Note: the PDK is modified. The flow below ran on IHP SG13G2 with a modified .lib file, in which the cells' delays, pin capacitances and power were randomly rescaled. The results are therefore not those of the original IHP SG13G2. The other PDK files (.lef, .gds, wire RC) are unchanged.

==> src/rtl/meas_pkg.sv <==
// Shared types and defaults for the measurement sequencer.
package meas_pkg;

    typedef enum logic [2:0] {
        IDLE,
        FREQ_GATE,
        FREQ_WAIT,
        DUTY_RUN,
        PUBLISH
    } meas_state_t;

    localparam int MEAS_GATE_CYCLES    = 10_000_000;
    localparam int MEAS_TIMEOUT_CYCLES = 20_000_000;

    function automatic int max_int(input int a, input int b);
        return (a > b) ? a : b;
    endfunction

endpackage

==> src/rtl/meas_timer.sv <==
// Shared phase timer: counts up while enabled, clears on request and
// flags when the count equals the loaded terminal value.
module meas_timer #(
    parameter int W = 8
) (
    input  logic         clk,
    input  logic         rst_n,
    input  logic         clr_i,
    input  logic         en_i,
    input  logic [W-1:0] tc_val_i,
    output logic         tc_o
);

    logic [W-1:0] cnt_q;
    logic [W-1:0] cnt_d;

    always_comb begin
        cnt_d = cnt_q;
        if (clr_i) begin
            cnt_d = '0;
        end else if (en_i) begin
            cnt_d = cnt_q + 1'b1;
        end
    end

    always_ff @(posedge clk or negedge rst_n) begin
        if (!rst_n) begin
            cnt_q <= '0;
        end else begin
            cnt_q <= cnt_d;
        end
    end

    assign tc_o = (cnt_q == tc_val_i);

endmodule

==> src/rtl/meas_scheduler.sv <==
// Frequency/duty measurement sequencer with per-phase timeouts and coherent publish.
// Define MEAS_DUTY_EN to include the duty-cycle phase; otherwise duty outputs are tied low.
module meas_scheduler
    import meas_pkg::*;
#(
    parameter int GATE_CYCLES    = MEAS_GATE_CYCLES,
    parameter int TIMEOUT_CYCLES = MEAS_TIMEOUT_CYCLES,
    parameter int FREQ_W         = 32,
    parameter int DUTY_W         = 16
) (
    input  logic              clk,
    input  logic              rst_n,
    input  logic              enable,
    input  logic              restart,
    input  logic              hold,
    output logic              meas_clr,
    output logic              freq_gate,
    input  logic              freq_done,
    input  logic [FREQ_W-1:0] freq_result,
    output logic              duty_start,
    input  logic              duty_done,
    input  logic [DUTY_W-1:0] duty_result,
    output logic [FREQ_W-1:0] freq_out,
    output logic [DUTY_W-1:0] duty_out,
    output logic              result_valid,
    output logic              freq_timeout,
    output logic              duty_timeout,
    output logic              busy
);

    localparam int CNT_W = $clog2(max_int(GATE_CYCLES, TIMEOUT_CYCLES) + 1);
    localparam logic [CNT_W-1:0] GATE_TC = CNT_W'(GATE_CYCLES - 1);
    localparam logic [CNT_W-1:0] TMO_TC  = CNT_W'(TIMEOUT_CYCLES - 1);

`ifdef MEAS_DUTY_EN
    localparam meas_state_t AFTER_FREQ = DUTY_RUN;
`else
    localparam meas_state_t AFTER_FREQ = PUBLISH;
`endif

    meas_state_t       state_q, state_d;
    logic [FREQ_W-1:0] freq_cap_q, freq_cap_d;
    logic              freq_tmo_q, freq_tmo_d;
    logic              publish;
    logic              tc;
    logic [CNT_W-1:0]  tc_val;

    logic              meas_clr_q, freq_gate_q, result_valid_q, busy_q;
    logic [FREQ_W-1:0] freq_out_q;
    logic              freq_timeout_q;

`ifdef MEAS_DUTY_EN
    logic [DUTY_W-1:0] duty_cap_q, duty_cap_d;
    logic              duty_tmo_q, duty_tmo_d;
    logic              duty_start_q;
    logic [DUTY_W-1:0] duty_out_q;
    logic              duty_timeout_q;
`endif

    assign tc_val = (state_q == FREQ_GATE) ? GATE_TC : TMO_TC;

    meas_timer #(.W(CNT_W)) u_timer (
        .clk      (clk),
        .rst_n    (rst_n),
        .clr_i    (state_d != state_q),
        .en_i     (state_q != IDLE),
        .tc_val_i (tc_val),
        .tc_o     (tc)
    );

    // A done pulse is checked before the terminal count so a coincident done wins.
    always_comb begin
        state_d    = state_q;
        freq_cap_d = freq_cap_q;
        freq_tmo_d = freq_tmo_q;
`ifdef MEAS_DUTY_EN
        duty_cap_d = duty_cap_q;
        duty_tmo_d = duty_tmo_q;
`endif
        publish    = 1'b0;
        if (!enable || restart) begin
            state_d = IDLE;
        end else begin
            case (state_q)
                IDLE: state_d = FREQ_GATE;
                FREQ_GATE: begin
                    if (tc) state_d = FREQ_WAIT;
                end
                FREQ_WAIT: begin
                    if (freq_done) begin
                        freq_cap_d = freq_result;
                        freq_tmo_d = 1'b0;
                        state_d    = AFTER_FREQ;
                    end else if (tc) begin
                        freq_cap_d = '0;
                        freq_tmo_d = 1'b1;
                        state_d    = AFTER_FREQ;
                    end
                end
`ifdef MEAS_DUTY_EN
                DUTY_RUN: begin
                    if (duty_done) begin
                        duty_cap_d = duty_result;
                        duty_tmo_d = 1'b0;
                        state_d    = PUBLISH;
                    end else if (tc) begin
                        duty_cap_d = '0;
                        duty_tmo_d = 1'b1;
                        state_d    = PUBLISH;
                    end
                end
`endif
                PUBLISH: begin
                    publish = !hold;
                    state_d = IDLE;
                end
                default: state_d = IDLE;
            endcase
        end
    end

    // Strobes are decoded from the transition so every output comes straight from a flop.
    always_ff @(posedge clk or negedge rst_n) begin
        if (!rst_n) begin
            state_q        <= IDLE;
            freq_cap_q     <= '0;
            freq_tmo_q     <= 1'b0;
            meas_clr_q     <= 1'b0;
            freq_gate_q    <= 1'b0;
            result_valid_q <= 1'b0;
            busy_q         <= 1'b0;
            freq_out_q     <= '0;
            freq_timeout_q <= 1'b0;
        end else begin
            state_q        <= state_d;
            freq_cap_q     <= freq_cap_d;
            freq_tmo_q     <= freq_tmo_d;
            meas_clr_q     <= (state_q == IDLE) && (state_d == FREQ_GATE);
            freq_gate_q    <= (state_q == FREQ_GATE) && (state_d != IDLE);
            result_valid_q <= publish;
            busy_q         <= (state_d != IDLE);
            if (publish) begin
                freq_out_q     <= freq_cap_q;
                freq_timeout_q <= freq_tmo_q;
            end
        end
    end

`ifdef MEAS_DUTY_EN
    always_ff @(posedge clk or negedge rst_n) begin
        if (!rst_n) begin
            duty_cap_q     <= '0;
            duty_tmo_q     <= 1'b0;
            duty_start_q   <= 1'b0;
            duty_out_q     <= '0;
            duty_timeout_q <= 1'b0;
        end else begin
            duty_cap_q   <= duty_cap_d;
            duty_tmo_q   <= duty_tmo_d;
            duty_start_q <= (state_q != DUTY_RUN) && (state_d == DUTY_RUN);
            if (publish) begin
                duty_out_q     <= duty_cap_q;
                duty_timeout_q <= duty_tmo_q;
            end
        end
    end

    assign duty_start   = duty_start_q;
    assign duty_out     = duty_out_q;
    assign duty_timeout = duty_timeout_q;
`else
    logic unused_duty;
    assign unused_duty  = ^{duty_done, duty_result};
    assign duty_start   = 1'b0;
    assign duty_out     = '0;
    assign duty_timeout = 1'b0;
`endif

    assign meas_clr     = meas_clr_q;
    assign freq_gate    = freq_gate_q;
    assign result_valid = result_valid_q;
    assign busy         = busy_q;
    assign freq_out     = freq_out_q;
    assign freq_timeout = freq_timeout_q;

endmodule

==> config.mk <==
export PLATFORM = ihp-sg13g2
export DESIGN_NAME = meas_scheduler
export DESIGN_NICKNAME = d
export VERILOG_FILES = /design/src/rtl/meas_pkg.sv /design/src/rtl/meas_timer.sv /design/src/rtl/meas_scheduler.sv
export SDC_FILE = /design/constraint.sdc
export NUM_CORES = 1
export LEC_CHECK = 0
export ABC_AREA = 1
export BUFFER_PORTS_ARGS = -buffer_cell sg13g2_buf_1
export CAP_MARGIN = 0
export CORE_ASPECT_RATIO = 2
export CORE_MARGIN = 22
export CORE_UTILIZATION = 48
export DETAILED_ROUTE_END_ITERATION = 8
export LIB_FILES = /design/modified/sg13g2_stdcell_typ_1p20V_25C.lib
export PLACE_DENSITY = 0.73
export SETUP_SLACK_MARGIN = 0.5
export SLEW_MARGIN = 20
export SYNTH_ARGS = -nofsm -noshare
export SYNTH_HDL_FRONTEND = slang
export SYNTH_SLANG_ARGS = --single-unit
==> constraint.sdc <==
create_clock -name clk -period 1.35 [get_ports clk]
set_input_delay 0.27 -clock clk [delete_from_list [all_inputs] [get_ports clk]]
set_output_delay 0.27 -clock clk [all_outputs]
set_load 0.005 [all_outputs]
==> ihp-sg13g2_excerpts/config.mk <==
# From ihp-sg13g2/config.mk (excerpt)
# The design's config.mk overrides what is set with ?=.
export DONT_USE_CELLS += \
sg13g2_lgcp_1 \
sg13g2_sighold \
sg13g2_slgcp_1 \
sg13g2_dfrbp_2
export MIN_ROUTING_LAYER    ?= Metal2
export MAX_ROUTING_LAYER    ?= Metal5
==> ihp-sg13g2_excerpts/tech.lef <==
# From ihp-sg13g2/lef/sg13g2_tech.lef (excerpt)
LAYER Metal2
  TYPE ROUTING ;
  DIRECTION VERTICAL ;
  PITCH 0.48 ;
  WIDTH 0.20 ;
END Metal2
LAYER Metal3
  TYPE ROUTING ;
  DIRECTION HORIZONTAL ;
  PITCH 0.42 ;
  WIDTH 0.20 ;
END Metal3
LAYER Metal4
  TYPE ROUTING ;
  DIRECTION VERTICAL ;
  PITCH 0.48 ;
  WIDTH 0.20 ;
END Metal4
LAYER Metal5
  TYPE ROUTING ;
  DIRECTION HORIZONTAL ;
  PITCH 0.42 ;
  WIDTH 0.20 ;
END Metal5
# From ihp-sg13g2/lef/sg13g2_stdcell.lef (excerpt)
SITE CoreSite
  CLASS CORE ;
  SIZE 0.48 BY 3.78 ;
END CoreSite
==> ihp-sg13g2_excerpts/setRC.tcl <==
# From ihp-sg13g2/setRC.tcl (excerpt)
# Resistance in kohm and capacitance in pF, per um of wire. Final timing uses extracted values instead.
set_layer_rc -layer Metal2 -resistance 2.53519E-03 -capacitance 1.69121E-04
set_layer_rc -layer Metal3 -resistance 1.54329E-03 -capacitance 1.82832E-04
set_layer_rc -layer Metal4 -resistance 6.31424E-04 -capacitance 1.66454E-04
set_layer_rc -layer Metal5 -resistance 6.84051E-04 -capacitance 8.57431E-05
set_wire_rc -signal -resistance 2.07259E-03 -capacitance 1.73072E-04
set_wire_rc -clock -resistance 2.48603E-03 -capacitance 1.44812E-04
==> ihp-sg13g2_excerpts/modified/cells.lib <==
/* Modified .lib (not the original IHP SG13G2 values) */
/* An excerpt, not the whole library; the values are the modified ones that the flow read. It holds,
   for a selection of cell families, the type with the most total area after synthesis of the first
   run. Some cells of the worst setup path after synthesis of the first run are included. Delay
   tables are given for some arcs of that path, cut to the rows and columns near its slews and
   loads. Of an arc's conditions, only those that set its delay on the path are kept. The other
   tables are samples, cut to their first index points. Other cells, attributes and tables are
   omitted. */
/* /design/modified/sg13g2_stdcell_typ_1p20V_25C.lib (modified) */
library (sg13g2_stdcell_typ_1p20V_25C) {
  delay_model : table_lookup;
  capacitive_load_unit (1,pf);
  leakage_power_unit : "1pW";
  time_unit : "1ns";
  voltage_unit : "1V";
  nom_voltage : 1.2;
  power_lut_template (POWER_7x7ds1) {
    variable_1 : input_transition_time;
    variable_2 : total_output_net_capacitance;
  }
  lu_table_template (TIMING_DELAY_7x7ds1) {
    variable_1 : input_net_transition;
    variable_2 : total_output_net_capacitance;
  }
  power_lut_template (passive_POWER_7x1ds1) {
    variable_1 : input_transition_time;
  }
  cell (sg13g2_a21oi_1) {
    area : 9.072;
    cell_leakage_power : 51.5147;
    pin (Y) {
      direction : "output";
      function : "!((A1*A2)+B1)";
      timing () {
        related_pin : "B1";
        timing_sense : negative_unate;
        timing_type : combinational;
        when : "(A1 * !A2)";
        cell_fall (TIMING_DELAY_7x7ds1) {
          index_1 ("0.0186, 0.0966");
          index_2 ("0.001, 0.0234");
          values ( \
            "0.017141, 0.0572519", \
            "0.0339173, 0.0928027" \
          );
        }
      }
    }
    pin (A1) {
      direction : "input";
      capacitance : 0.00256183;
    }
    pin (A2) {
      direction : "input";
      capacitance : 0.00259207;
    }
    pin (B1) {
      direction : "input";
      capacitance : 0.00244655;
    }
  }
  cell (sg13g2_buf_1) {
    area : 7.2576;
    cell_leakage_power : 45.23;
    pin (X) {
      direction : "output";
      function : "A";
    }
    pin (A) {
      direction : "input";
      capacitance : 0.00242183;
    }
  }
  cell (sg13g2_buf_8) {
    area : 23.5872;
    pin (X) {
      direction : "output";
      function : "A";
      timing () {
        related_pin : "A";
        timing_sense : positive_unate;
        timing_type : combinational;
        cell_fall (TIMING_DELAY_7x7ds1) {
          index_1 ("0.0186, 0.0966, 0.174");
          index_2 ("0.001, 0.1872");
          values ( \
            "0.0460198, 0.0938663", \
            "0.0731445, 0.121874", \
            "0.091204, 0.141513" \
          );
        }
      }
    }
    pin (A) {
      direction : "input";
      capacitance : 0.00916538;
    }
  }
  cell (sg13g2_dfrbpq_1) {
    area : 48.9888;
    cell_leakage_power : 408.413;
    pin (Q) {
      direction : "output";
      function : "IQ";
      timing () {
        related_pin : "CLK";
        timing_sense : non_unate;
        timing_type : rising_edge;
        cell_fall (TIMING_DELAY_7x7ds1) {
          index_1 ("0.0186, 0.0966");
          index_2 ("0.001, 0.0234, 0.039");
          values ( \
            "0.154285, 0.209118, 0.243731", \
            "0.191894, 0.246853, 0.281603" \
          );
        }
      }
    }
    pin (CLK) {
      direction : "input";
      capacitance : 0.00227114;
      internal_power () {
        rise_power (passive_POWER_7x1ds1) {
          index_1 ("0.0186, 0.0966");
          values ( \
            "0.0109363, 0.0105539" \
          );
        }
      }
    }
    pin (D) {
      direction : "input";
      capacitance : 0.00116409;
    }
    pin (RESET_B) {
      direction : "input";
      capacitance : 0.00417106;
    }
    ff (IQ,IQN) {
      clear : "RESET_B'";
      clocked_on : "CLK";
      next_state : "D";
    }
  }
  cell (sg13g2_inv_1) {
    area : 5.4432;
    cell_leakage_power : 33.3917;
    pin (Y) {
      direction : "output";
      function : "!(A)";
      timing () {
        related_pin : "A";
        timing_sense : negative_unate;
        timing_type : combinational;
        cell_rise (TIMING_DELAY_7x7ds1) {
          index_1 ("0.0186, 0.0966");
          index_2 ("0.001, 0.0234, 0.039");
          values ( \
            "0.0234438, 0.0967825, 0.146076", \
            "0.0454101, 0.145212, 0.19647" \
          );
        }
      }
      internal_power () {
        related_pin : "A";
        rise_power (POWER_7x7ds1) {
          index_1 ("0.0186, 0.0966");
          index_2 ("0.001, 0.0234");
          values ( \
            "0.00124506, 0.00160107", \
            "0.00124469, 0.0014029" \
          );
        }
      }
    }
    pin (A) {
      direction : "input";
      capacitance : 0.00217926;
    }
  }
  cell (sg13g2_mux2_1) {
    area : 18.144;
    cell_leakage_power : 169.974;
    pin (X) {
      direction : "output";
      function : "(!S*A0)+(S*A1)";
      timing () {
        related_pin : "A0";
        timing_sense : positive_unate;
        timing_type : combinational;
        cell_rise (TIMING_DELAY_7x7ds1) {
          index_1 ("0.0186, 0.0966");
          index_2 ("0.001, 0.0234, 0.039");
          values ( \
            "0.0940926, 0.1782, 0.231068", \
            "0.136389, 0.220893, 0.273875" \
          );
        }
      }
    }
    pin (A0) {
      direction : "input";
      capacitance : 0.00244688;
    }
    pin (A1) {
      direction : "input";
      capacitance : 0.00253846;
    }
    pin (S) {
      direction : "input";
      capacitance : 0.00444427;
    }
  }
  cell (sg13g2_nand2_1) {
    area : 7.2576;
    cell_leakage_power : 52.8096;
    pin (Y) {
      direction : "output";
      function : "!(A*B)";
      internal_power () {
        related_pin : "B";
        rise_power (POWER_7x7ds1) {
          index_1 ("0.0186, 0.0966, 0.174");
          index_2 ("0.001, 0.0234");
          values ( \
            "0.00291559, 0.00313611", \
            "0.00268757, 0.00293264", \
            "0.00286146, 0.00284047" \
          );
        }
      }
    }
    pin (A) {
      direction : "input";
      capacitance : 0.00245304;
    }
    pin (B) {
      direction : "input";
      capacitance : 0.0025314;
    }
  }
  cell (sg13g2_nand3_1) {
    area : 9.072;
    pin (Y) {
      direction : "output";
      function : "!(A*B*C)";
      timing () {
        related_pin : "A";
        timing_sense : negative_unate;
        timing_type : combinational;
        cell_rise (TIMING_DELAY_7x7ds1) {
          index_1 ("0.0186, 0.0966");
          index_2 ("0.001, 0.0234");
          values ( \
            "0.0171645, 0.0598894", \
            "0.0330271, 0.0886866" \
          );
        }
      }
    }
    pin (A) {
      direction : "input";
      capacitance : 0.0024478;
    }
    pin (B) {
      direction : "input";
      capacitance : 0.00255807;
    }
    pin (C) {
      direction : "input";
      capacitance : 0.00253229;
    }
  }
  cell (sg13g2_nor2_1) {
    area : 7.2576;
    cell_leakage_power : 32.3402;
    pin (Y) {
      direction : "output";
      function : "!(A+B)";
      timing () {
        related_pin : "A";
        timing_sense : negative_unate;
        timing_type : combinational;
        cell_rise (TIMING_DELAY_7x7ds1) {
          index_1 ("0.0186, 0.0966");
          index_2 ("0.001, 0.0234, 0.039");
          values ( \
            "0.0520154, 0.214417, 0.325743", \
            "0.0813571, 0.25301, 0.36471" \
          );
        }
      }
    }
    pin (A) {
      direction : "input";
      capacitance : 0.00331434;
    }
    pin (B) {
      direction : "input";
      capacitance : 0.00318178;
    }
  }
  cell (sg13g2_o21ai_1) {
    area : 9.072;
    cell_leakage_power : 81.0496;
    pin (Y) {
      direction : "output";
      function : "!((A1+A2)*B1)";
      timing () {
        related_pin : "A2";
        timing_sense : negative_unate;
        timing_type : combinational;
        cell_rise (TIMING_DELAY_7x7ds1) {
          index_1 ("0.0186, 0.0966, 0.174");
          index_2 ("0.001, 0.0234");
          values ( \
            "0.0456174, 0.168764", \
            "0.06856, 0.196554", \
            "0.0846628, 0.2237" \
          );
        }
      }
    }
    pin (A1) {
      direction : "input";
      capacitance : 0.00380985;
    }
    pin (A2) {
      direction : "input";
      capacitance : 0.00377488;
    }
    pin (B1) {
      direction : "input";
      capacitance : 0.00362688;
    }
  }
  cell (sg13g2_tielo) {
    area : 7.2576;
    cell_leakage_power : 21.4038;
    pin (L_LO) {
      direction : "output";
      function : "0";
    }
  }
  cell (sg13g2_xnor2_1) {
    area : 14.5152;
    cell_leakage_power : 93.4882;
    pin (Y) {
      direction : "output";
      function : "!(A^B)";
      timing () {
        related_pin : "A";
        timing_sense : non_unate;
        timing_type : combinational;
        cell_rise (TIMING_DELAY_7x7ds1) {
          index_1 ("0.0186, 0.0966, 0.174");
          index_2 ("0.001, 0.0234, 0.039");
          values ( \
            "0.0652753, 0.223698, 0.331616", \
            "0.0983254, 0.2623, 0.370655", \
            "0.118857, 0.29564, 0.404932" \
          );
        }
      }
    }
    pin (A) {
      direction : "input";
      capacitance : 0.00466609;
    }
    pin (B) {
      direction : "input";
      capacitance : 0.0042233;
    }
  }
}
(results with the modified .lib)
* The excerpt's cells in the synthesized netlist of the first run
Cells by type:
- dfrbpq_1 | count 98, area of all instances 4800.9 sq um
- nand2_1 | count 104, area of all instances 754.8 sq um
- inv_1 | count 95, area of all instances 517.1 sq um
- mux2_1 | count 28, area of all instances 508.0 sq um
- o21ai_1 | count 46, area of all instances 417.3 sq um
- nand3_1 | count 34, area of all instances 308.4 sq um
- buf_1 | count 25, area of all instances 181.4 sq um
- buf_8 | count 5, area of all instances 117.9 sq um
- a21oi_1 | count 11, area of all instances 99.8 sq um
- xnor2_1 | count 6, area of all instances 87.1 sq um
- nor2_1 | count 7, area of all instances 50.8 sq um
- tielo | count 1, area of all instances 7.3 sq um
- other types (12) | count 58, area of all instances 615.1 sq um
- total | count 518, area of all instances 8466.0 sq um

* Slew, load and delay along the worst setup path after synthesis of the first run
No wires, ideal clock.
Start of the path: path kind register to register, clock arrival at the launching flip-flop 0.0000 ns
Arc by arc:
- dfrbpq_1 | arc CLK->Q, transitions rise->fall, input slew 0.0000 ns, load 0.0142 pF, cell delay 0.1776 ns
- inv_2 | arc A->Y, transitions fall->rise, input slew 0.0523 ns, load 0.0102 pF, cell delay 0.0460 ns
- nand3_1 | arc A->Y, transitions rise->fall, input slew 0.0390 ns, load 0.0038 pF, cell delay 0.0455 ns
- buf_4 | arc A->X, transitions fall->fall, input slew 0.0398 ns, load 0.0155 pF, cell delay 0.0604 ns
- nand3_1 | arc A->Y, transitions fall->rise, input slew 0.0202 ns, load 0.0047 pF, cell delay 0.0246 ns
- nand2_1 | arc A->Y, transitions rise->fall, input slew 0.0257 ns, load 0.0021 pF, cell delay 0.0249 ns
- inv_1 | arc A->Y, transitions fall->rise, input slew 0.0200 ns, load 0.0025 pF, cell delay 0.0288 ns
- a21oi_1 | arc B1->Y, transitions rise->fall, input slew 0.0215 ns, load 0.0024 pF, cell delay 0.0203 ns
- nand3_1 | arc A->Y, transitions fall->rise, input slew 0.0275 ns, load 0.0073 pF, cell delay 0.0314 ns
- nand2_2 | arc A->Y, transitions rise->fall, input slew 0.0343 ns, load 0.0047 pF, cell delay 0.0270 ns
- nand2_2 | arc A->Y, transitions fall->rise, input slew 0.0199 ns, load 0.0093 pF, cell delay 0.0220 ns
- buf_8 | arc A->X, transitions rise->rise, input slew 0.0248 ns, load 0.0122 pF, cell delay 0.0462 ns
- nand3_1 | arc B->Y, transitions rise->fall, input slew 0.0146 ns, load 0.0089 pF, cell delay 0.0668 ns
- inv_2 | arc A->Y, transitions fall->rise, input slew 0.0658 ns, load 0.0053 pF, cell delay 0.0401 ns
- nand3_1 | arc B->Y, transitions rise->fall, input slew 0.0311 ns, load 0.0090 pF, cell delay 0.0713 ns
- buf_8 | arc A->X, transitions fall->fall, input slew 0.0681 ns, load 0.0223 pF, cell delay 0.0688 ns
- buf_8 | arc A->X, transitions fall->fall, input slew 0.0187 ns, load 0.0278 pF, cell delay 0.0529 ns
- o21ai_1 | arc A2->Y, transitions fall->rise, input slew 0.0190 ns, load 0.0012 pF, cell delay 0.0466 ns
At the end point: arrival 0.9012 ns, data required time 1.2278 ns, path slack 0.3267 ns

(results with the modified .lib)
==> results of run 1 <==
-- routing by layer --
layer / wire [um] / share of wire, % / vias up / GRT usage [%]
Metal2: 9200 / 54 / 1739 / 20.5
Metal1: - / - / 1992 / -
Metal3: 6680 / 39 / 170 / 9.71
Metal4: 1220 / 7.1 / 2 / 0.232
Metal5: 9 / 0.053 / - / 0
-- kinds of logic (layout without fill, tap and decap cells) --
kind of cell | Yosys count | after routing
AOI/OAI and AO/OA | 61 | 61
xor gates and xnor gates | 6 | 6
buffers and inverters | 146 | 295
DFF | 98 | 98
muxes | 28 | 28
other | 1 | 18
and+or+nand+nor | 178 | 178
-- how the worst min path moves through the flow --
| stage | cells past startpoint | from | slack [ns] | end |
|---|---|---|---|---|
| final | 3 | freq_result[31] | 0.18 | freq_cap_q[31] |
| after global routing | 3 | freq_result[28] | 0.17 | freq_cap_q[28] |
| after CTS | 3 | freq_result[28] | 0.17 | freq_cap_q[28] |
| after detailed placement | 2 | freq_cap_q[12] | 0.25 | freq_cap_q[12] |
| after global placement | 2 | freq_cap_q[5] | 0.25 | freq_cap_q[5] |
| after floorplan | 2 | freq_cap_q[0] | 0.24 | freq_cap_q[0] |
-- worst register-to-register path, stage delays in order (launching register included) --
cell      delay [ns]
dfrbpq_2        0.19
inv_4           0.03
nand3_1         0.07
buf_4           0.08
nand3_1         0.03
inv_1           0.03
nand2b_1        0.03
a21oi_2         0.04
nand2_1         0.02
nand2b_1        0.06
nand2_1         0.03
nand3_1         0.08
buf_1           0.07
a21oi_2         0.06
buf_8           0.08
buf_16          0.05
nand3_1         0.05
o21ai_1         0.04
-- final cells by class --
class | instances | area, um^2
Tie cell | 18 | 131
Sequential cell | 98 | 4830
Multi-Input combinational cell | 273 | 2720
Timing Repair Buffer | 155 | 1460
Clock buffer | 31 | 851
Fill cell | 864 | 6630
Inverter | 109 | 713
-- state kept, by name, indices dropped and copies added (netlist names) --
signal,flops
freq_gate,1
state_q,3
freq_out,32
freq_cap_q,32
meas_clr,1
busy,1
freq_timeout,1
result_valid,1
u_timer.cnt_q,25
freq_tmo_q,1
-- power by group through the flow --
stage / Combinational (mW) / Clock, mW / Sequential (mW)
global route: 0.322 / 3.11 / 3.98
global placement: 0.207 / 0 / 3.99
CTS: 0.254 / 3.01 / 3.98
detailed placement: 0.213 / 0 / 4.00
finish: 0.292 / 2.97 / 3.98
floorplan: 0.155 / 0 / 3.99
-- per-stage QoR --
stage / setup WS [ns] / power, mW / area (um^2) / util (%) / hold slack [ns]
finish: 0.193 / 7.24 / 10700 / 61.7 / 0.182
global route: 0.0838 / 7.41 / 10700 / 61.7 / 0.173
CTS: 0.249 / 7.24 / 10500 / 60.6 / 0.168
detailed placement: 0.129 / 4.21 / 9100 / 52.5 / 0.252
global placement: 0.141 / 4.20 / 9100 / 52.5 / 0.249
floorplan: 0.346 / 4.15 / 8670 / - / 0.242
-- layout by cell type, fill, tap and decap left out, types with 10 or more instances in the layout --
master | netlist | layout
o21ai_1 | 46 | 46
buf_2 | 4 | 10
inv_1 | 95 | 79
dfrbpq_1 | 98 | 82
nand3_1 | 34 | 34
nand4_1 | 18 | 18
buf_1 | 25 | 139
buf_8 | 5 | 13
nand2_2 | 3 | 17
tielo | 1 | 18
nand2_1 | 104 | 90
inv_2 | 9 | 18
buf_16 | 0 | 18
dfrbpq_2 | 0 | 16
mux2_1 | 28 | 28
-- timing repair --
action,in CTS,in global routing
hold endpoints to repair,0,0
setup buffers,34,7
setup endpoints to repair,94,93
gates resized for setup,63,26
pin swaps,15,13
==> impl_metrics.ini, run 1 <==
[yosys]
synthXorXnorAreaFrac_pct = 1.03
syn_area_per_cell_um2 = 16.3
synth_ff_type = dfrbpq_1
synth-compound-area-share_pct = 6.79
yosys_register_bits = 98
synth_top_cell_by_area = dfrbpq_1
synth.area.mux_share_pct = 6.00
syn_inst = 518
synth_comb_area_leader = simple AND/OR/NAND/NOR gates
ys_seq_area_share_pct = 56.7
yosys.area_share.simple_pct = 17.3
synth_most_common_cell = nand2_1
synthTopCellsByCount = nand2_1, dfrbpq_1, inv_1, o21ai_1, nand3_1
syn-cell-area_mm2 = 0.00847
ys_types = 24
synth_top_area_share_pct = 56.7
synthTopCellsByArea = dfrbpq_1, nand2_1, inv_1
ys_warn_count = 1

[timing]
hold_viol = 0
tns_ns = 0
tightest_slew_ns = 0.212
period_minus_slack_ns = 1.16
slew_headroom_pct = 91.5
min_period_over_period_pct = 85.7
setup_viol = 0
fmax_mhz = 864
rsz0062_at_grt = true
skew_ns = 0.0107
finalMaxSlewViolations = 0
drv_fanout = 1

[place]
io_buffers = 74
dpl.hpwl_mm = 12.6
placed_cells = 612
gp_congestion = 0.559

[setup_path]
slowest_stage = dfrbpq_2
worst-path-stages = 17
rr_startpoint = state_q[2]
path_max_fanout = 5
crit_buf_inv = 6
crit_path_end_kind = register
ff2ff_path_depth = 17
worst_path_largest_cell_delay_ns = 0.19
crit_top_cell = nand3_1
crit_arrival_ns = 1.24
r2r-end = u_timer.cnt_q[6]
required_ns = 1.44
r2r_slack_ns = 0.19
crit_family = simple AND/OR/NAND/NOR gates
path_class = reg2reg
worstSetupStartpoint = state_q[2]
cp-start-kind = register
path_cells = inv_4 > nand3_1 > buf_4 > nand3_1 > inv_1 > nand2b_1 > a21oi_2 > nand2_1 > nand2b_1 > nand2_1 > nand3_1 > buf_1 > a21oi_2 > buf_8 > buf_16 > nand3_1 > o21ai_1
crit_path_end = u_timer.cnt_q[6]

[detailed_routing]
viasPerCell = 5.71
totalWireLength_mm = 17.1
firstDrtPassIters = 4
first_iter_violations = 267
detail_route.wl_per_cell_um = 25.0
drc = 0
vias = 3903
final_antenna_net_count = 0

[cells_and_area]
syn2layout_area_growth_pct = 26.4
layout.nets = 727
diodes = 0
instances_no_fill = 684
drive_above_1_share_pct = 17.5

[global_route]
antenna_found_initial = 0
grt_max_degree = 17
grt_pass1_vias = 3783
gr-total-overflow = 0
grt_pass1_wl_mm = 25.7
grtUsageTotal_pct = 7.25

[clock_network]
path_clk_slew_ns = 0.02
cts_hold_buffers = 0
clkLatencyLatePin_ns = 0.21
clock_path_buffers = 2
cts.htree.levels = 4
cts_sinks = 98
cts_root_buf = buf_8
cts_buffers = 17
tritoncts = built

[floorplanning]
core_area_mm2 = 0.0173
dieArea_mm2 = 0.0320
nWellTaps = 0
dieWidth_um = 138
dieHeight_um = 232
io_pins = 110
rows = 49
start_util_pct = 48.8

[flow_run]
cap_violations = 0

[power_and_ir_drop]
power_switching_mw = 1.01
seqPwrFrac_pct = 54.9
p_int_mw = 6.24
p_comb_share_pct = 4.0
pwr-share-clk_pct = 41.0
switching_share_pct = 13.9
cellPowerDensity_mw_per_mm2 = 677
leakage_nw = 214
max-vdd-ir-drop_uv = 10600

[hold_path]
hold_class = in2reg

[run_status]
violations = max-fanout violations
status = complete, but fails checks
Note: power is estimated with default switching activity, not from simulation.
==> run 2, diff against run 1 <==
Settings changed: ABC_AREA 1 to unset, CORE_ASPECT_RATIO 2 to unset, PLACE_DENSITY 0.73 to 0.74.
(results with the modified .lib)
==> run 2 against run 1 <==
The run still ends with max-fanout violations unresolved. Via count fell by 4.6%. Clock skew decreased by 0.0079 ns. Total power is 18% lower. Critical path depth fell by 7. Die area down 6.9%. Synthesized cell count is 15% lower. Combinational power shrank 34%. Maximum frequency is 5.0% lower. Worst setup slack worse by 0.060 ns. Highest routed layer is now Metal4.
==> impl_metrics.ini, run 2 <==
[run_status]
status = complete, but fails checks
violations = max-fanout violations

[clock_network]
cts_root_buf = buf_4
tritoncts = built
clkLatencyLatePin_ns = 0.24
cts.htree.levels = 4
clock_path_buffers = 2
cts_buffers = 17
cts_sinks = 98
path_clk_slew_ns = 0.02

[detailed_routing]
wl_metal2_mm = 9.16
final_antenna_net_count = 0
firstDrtPassIters = 4
vias = 3725
detail_route.wl_per_cell_um = 25.9
viasPerCell = 5.94
first_iter_violations = 230
wl_metal4_um = 286
totalWireLength_mm = 16.2
drc = 0
route.metal3.wl_mm = 6.79

[setup_path]
path_cells = nor4_2 > nor2b_1 > a22oi_1 > buf_1 > buf_2 > nor3_2 > buf_4 > buf_1 > buf_1 > nor3_1
required_ns = 1.47
crit_family = simple AND/OR/NAND/NOR gates
r2r-end = u_timer.cnt_q[13]
worst-path-stages = 10
crit_buf_inv = 5
ff2ff_path_depth = 10
path_class = reg2reg
cp-start-kind = register
crit_path_end = u_timer.cnt_q[13]
crit_path_end_kind = register
slowest_stage = dfrbpq_2
r2r_slack_ns = 0.13
crit_arrival_ns = 1.34
path_max_fanout = 6
worstSetupStartpoint = u_timer.cnt_q[11]
crit_top_cell = buf_1
worst_path_largest_cell_delay_ns = 0.22
rr_startpoint = u_timer.cnt_q[11]

[yosys]
synthTopCellsByArea = dfrbpq_1, o21ai_1, a22oi_1
ys_types = 27
synth_top_area_share_pct = 60.6
ys_seq_area_share_pct = 60.6
synth_ff_type = dfrbpq_1
synth_most_common_cell = dfrbpq_1
ys_warn_count = 1
yosys_register_bits = 98
synth_top_cell_by_area = dfrbpq_1
syn-cell-area_mm2 = 0.00793
syn_area_per_cell_um2 = 17.9
synthTopCellsByCount = dfrbpq_1, o21ai_1, nand2_1, buf_1, inv_1
syn_inst = 442

[cells_and_area]
diodes = 0
most-common-layout-cells = buf_1, dfrbpq_1, o21ai_1
syn2layout_area_growth_pct = 27.3
drive_above_1_share_pct = 17.5
layout.nets = 669
layout_commonest_cell = buf_1
num-fill-cells = 772

[floorplanning]
core_area_mm2 = 0.0160
dieArea_mm2 = 0.0298
dieHeight_um = 172
start_util_pct = 49.6
io_pins = 110
rows = 33
dieWidth_um = 172
nWellTaps = 0

[timing]
tightest_slew_ns = 0.229
fin_hold_ws_ns = 0.170
slew_headroom_pct = 90.9
setup_slack_ns = 0.133
tns_ns = 0
drv_fanout = 1
min_period_over_period_pct = 90.2
setup_viol = 0
skew_ns = 0.00282
rsz0062_at_grt = true
period_minus_slack_ns = 1.22
hold_viol = 0
fmax_mhz = 821
finalMaxSlewViolations = 0

[flow_run]
cap_violations = 0

[place]
dpl.hpwl_mm = 11.7
pre_cts_slack_ns = 0.0685
io_buffers = 74
gp_congestion = 0.516

[global_route]
grtUsageTotal_pct = 7.27
grt_max_degree = 17
grt_pass1_wl_mm = 24.5
antenna_found_initial = 0
gr-total-overflow = 0
grt_pass1_vias = 3818

[power_and_ir_drop]
max-vdd-ir-drop_uv = 9050
leakage_nw = 189
cellPowerDensity_mw_per_mm2 = 587

[hold_path]
hold_class = in2reg
-- run 2: cell count changes in the layout (fill, tap and decap cells not counted), moves of 20 or more --
cell | before | now
a22oi_1 | 0 | 34
inv_1 | 79 | 40
mux2_1 | 28 | 1
nand2_1 | 90 | 43
nand3_1 | 34 | 10
nor3_2 | 0 | 20
o21ai_1 | 46 | 67
-- run 2: repair_timing --
action / CTS / global route
gates resized for setup: 51 / 34
setup endpoints to repair: 96 / 95
endpoints found under the hold margin: 0 / 0
setup buffers: 32 / 6
hold buffers: 0 / 0
pin swaps: 13 / 8
-- run 2: power breakdown --
| group | internal [mW] | switching, mW | total, mW |
|---|---|---|---|
| clock network | 1.15 | 0.669 | 1.82 |
| registers | 3.91 | 0.00505 | 3.92 |
| logic | 0.0833 | 0.110 | 0.194 |
-- run 2: routing by layer --
metal	track usage [%]	share of wire (%)	up-vias
Metal3	10.8	42	69
Metal2	19.3	56	1723
Metal1	-	-	1933
Metal4	0	1.8	0
Metal5	0	0	-
-- run 2: worst min-delay path, cell delays in order --
cell	delay, ns
buf_1	0.04
nand3b_1	0.04
a21oi_2	0.02
-- run 2: layout make-up --
| type | instances | area (um^2) | share of cell area [%] |
|---|---|---|---|
| clock buffer | 31 | 494 | 4.89 |
| clock inverter | 1 | 5.44 | 0.0539 |
| sequential | 98 | 4820 | 47.8 |
| tie | 18 | 131 | 1.29 |
| inverter | 39 | 212 | 2.10 |
| multi-input combinational | 262 | 2790 | 27.6 |
| timing repair buffer | 178 | 1640 | 16.3 |
-- run 2: logic make-up after synthesis --
logic type      share of synthesized area, %
compound gates                          12.8
xor+xnor                                4.58
buf+inv                                 6.94
flops                                   60.6
mux                                    0.229
other cells                           0.0916
simple gates                            14.8
-- run 2: worst min-delay path by stage --
| stage | slack [ns] | to | startpoint | depth (start not counted) |
|---|---|---|---|---|
| 2_1_floorplan | 0.25 | freq_out[0] | freq_out[0] | 2 |
| 3_3_place_gp | 0.25 | freq_out[8] | freq_out[8] | 2 |
| 3_5_place_dp | 0.25 | freq_out[28] | freq_out[28] | 2 |
| 4_1_cts | 0.16 | state_q[0] | enable | 3 |
| 5_1_grt | 0.16 | freq_cap_q[13] | freq_result[13] | 3 |
| 6_report | 0.17 | state_q[0] | enable | 3 |
-- run 2: per-stage QoR --
stage | util, % | cells | area (um^2) | total power, mW
final | 63.1 | 627 | 10100 | 5.93
after global routing | 63.1 | 627 | 10100 | 6.08
after CTS | 61.4 | 621 | 9810 | 5.95
after detailed placement | 55.1 | 557 | 8800 | 4.09
after global placement | 55.1 | 557 | 8800 | 4.08
after floorplan | - | 459 | 8120 | 4.01
==> run 3, diff against run 2 <==
Settings changed: CORE_MARGIN 22 to 17.
(results with the modified .lib)
==> run 3 against run 2 <==
The flow still finishes with violations (max-fanout violations). Worst setup slack improved by 0.0058 ns. Global-route usage rose by 0.94 points. Final cell count rose by 2.9%. Wire length rose by 0.50%. Maximum frequency rose by 0.48%. Critical path depth fell by 2. Clock power barely moved. Flip-flop and latch count did not move. Via count rose by 3.2%. Count of clock-buffer cells in the layout did not move. Worst hold slack improved by 0.0019 ns. Critical path type unchanged. Largest cell class unchanged.
==> impl_metrics.ini, run 3 (synthesis gave the netlist of run 2 again) <==
[floorplanning]
io_pins = 110
dieHeight_um = 162
nWellTaps = 0
dieArea_mm2 = 0.0264
dieWidth_um = 162
start_util_pct = 49.6
rows = 33
core_area_mm2 = 0.0160

[cells_and_area]
layout.nets = 687
layout_commonest_cell = buf_1
syn2layout_area_growth_pct = 30.6
most-common-layout-cells = buf_1, dfrbpq_1, o21ai_1
drive_above_1_share_pct = 19.5
num-fill-cells = 740
diodes = 0

[timing]
slew_headroom_pct = 91.7
tightest_slew_ns = 0.208
setup_viol = 0
fmax_mhz = 825
rsz0062_at_grt = true
fin_hold_ws_ns = 0.172
skew_ns = 0.00391
drv_fanout = 1
min_period_over_period_pct = 89.7
finalMaxSlewViolations = 0
tns_ns = 0
period_minus_slack_ns = 1.21
hold_viol = 0

[setup_path]
path_cells = buf_1 > nor4_2 > nor2b_1 > a22oi_1 > buf_2 > buf_4 > nor2_2 > mux2_1
worst_path_largest_cell_delay_ns = 0.21
path_max_fanout = 2
crit_buf_inv = 3
crit_arrival_ns = 1.33
r2r_slack_ns = 0.14
slowest_stage = mux2_1
r2r-end = state_q[1]
cp-start-kind = register
path_class = reg2reg
rr_startpoint = u_timer.cnt_q[7]
required_ns = 1.46
crit_path_end_kind = register
crit_family = simple AND/OR/NAND/NOR gates
ff2ff_path_depth = 8

[global_route]
grt_max_degree = 17
grt_pass1_wl_mm = 24.9
antenna_found_initial = 0
grt_pass1_vias = 3797
gr-total-overflow = 0
grtUsageTotal_pct = 8.21

[power_and_ir_drop]
cellPowerDensity_mw_per_mm2 = 575
max-vdd-ir-drop_uv = 5650
leakage_nw = 186
finalPower_mw = 5.96

[run_status]
status = complete, but fails checks
violations = max-fanout violations

[flow_run]
cap_violations = 0

[detailed_routing]
totalWireLength_mm = 16.3
detail_route.wl_per_cell_um = 25.3
drc = 0
firstDrtPassIters = 4
first_iter_violations = 297
final_antenna_net_count = 0
viasPerCell = 5.96
vias = 3843

[clock_network]
cts.htree.levels = 4
clkLatencyLatePin_ns = 0.24
cts_hold_buffers = 0
clock_path_buffers = 2
tritoncts = built
cts_buffers = 17
path_clk_slew_ns = 0.02
cts_root_buf = buf_4
cts_sinks = 98

[place]
dpl.hpwl_mm = 11.0
gp_congestion = 0.469
io_buffers = 74

[hold_path]
hold_class = in2reg
hold_depth = 3
min_from = enable
min_to = state_q[0]
## run 3: cell count changes in the layout (fill, tap and decap cells not counted), moves of 2 or more
| cell | change |
|---|---|
| buf_1 | +10 |
| buf_2 | +3 |
| buf_4 | -2 |
| buf_8 | +7 |
| dfrbpq_1 | -4 |
| dfrbpq_2 | +4 |
| inv_1 | -3 |
| inv_2 | +2 |
## run 3: per-layer routing
metal / wire, um / track usage [%] / up-vias / share of wire [%]
Metal1: - / - / 1956 / -
Metal2: 9210 / 22.4 / 1779 / 56
Metal3: 6480 / 11.6 / 108 / 40
Metal4: 635 / 0.104 / 0 / 3.9
Metal5: 0 / 0 / - / 0
## run 3: worst max-delay path by stage
stage / start / end / slack (ns) / depth (start not counted)
3_5_place_dp: u_timer.cnt_q[11] / u_timer.cnt_q[14] / 0.08 / 6
6_report: u_timer.cnt_q[7] / state_q[1] / 0.14 / 8
4_1_cts: u_timer.cnt_q[11] / u_timer.cnt_q[18] / 0.25 / 8
3_3_place_gp: u_timer.cnt_q[11] / u_timer.cnt_q[17] / 0.11 / 6
2_1_floorplan: u_timer.cnt_q[5] / u_timer.cnt_q[10] / 0.12 / 6
5_1_grt: u_timer.cnt_q[10] / u_timer.cnt_q[17] / 0.08 / 7
## run 3: per-stage QoR
step                setup WS [ns]  cell area [um^2]  std cells  util, %
finish                      0.138             10400        645     64.7
global route               0.0779             10400        645     64.7
CTS                         0.252             10100        635     63.4
detailed placement         0.0810              8860        563     55.4
global placement            0.110              8860        563     55.4
floorplan                   0.119              8120        459        -
## run 3: worst min-delay path, delay by kind of cell
kind | cells | cell delay, ns
buf+inv | 1 | 0.04
compound gates | 1 | 0.02
simple gates | 1 | 0.04
## run 3: cell type report
class                      count  area (um^2)  area share (%)
tie                           18          131            1.26
clock inverter                 1         5.44          0.0526
sequential                    98         4830            46.6
clock buffer                  31          494            4.77
inverter                      39          221            2.14
timing repair buffer         196         1880            18.1
multi-input combinational    262         2800            27.0
## run 3: power breakdown
group | internal [mW] | total [mW] | switching [mW]
Clock | 1.15 | 1.84 | 0.690
Combinational | 0.0914 | 0.201 | 0.110
Sequential | 3.91 | 3.92 | 0.00589
Total | 5.15 | 5.96 | 0.806
## run 3: what timing repair did
| action | 4_1_cts | 5_1_grt |
|---|---|---|
| resized for setup | 81 | 25 |
| pin swaps | 22 | 12 |
| setup buffers | 40 | 10 |
| setup endpoints to repair | 96 | 90 |
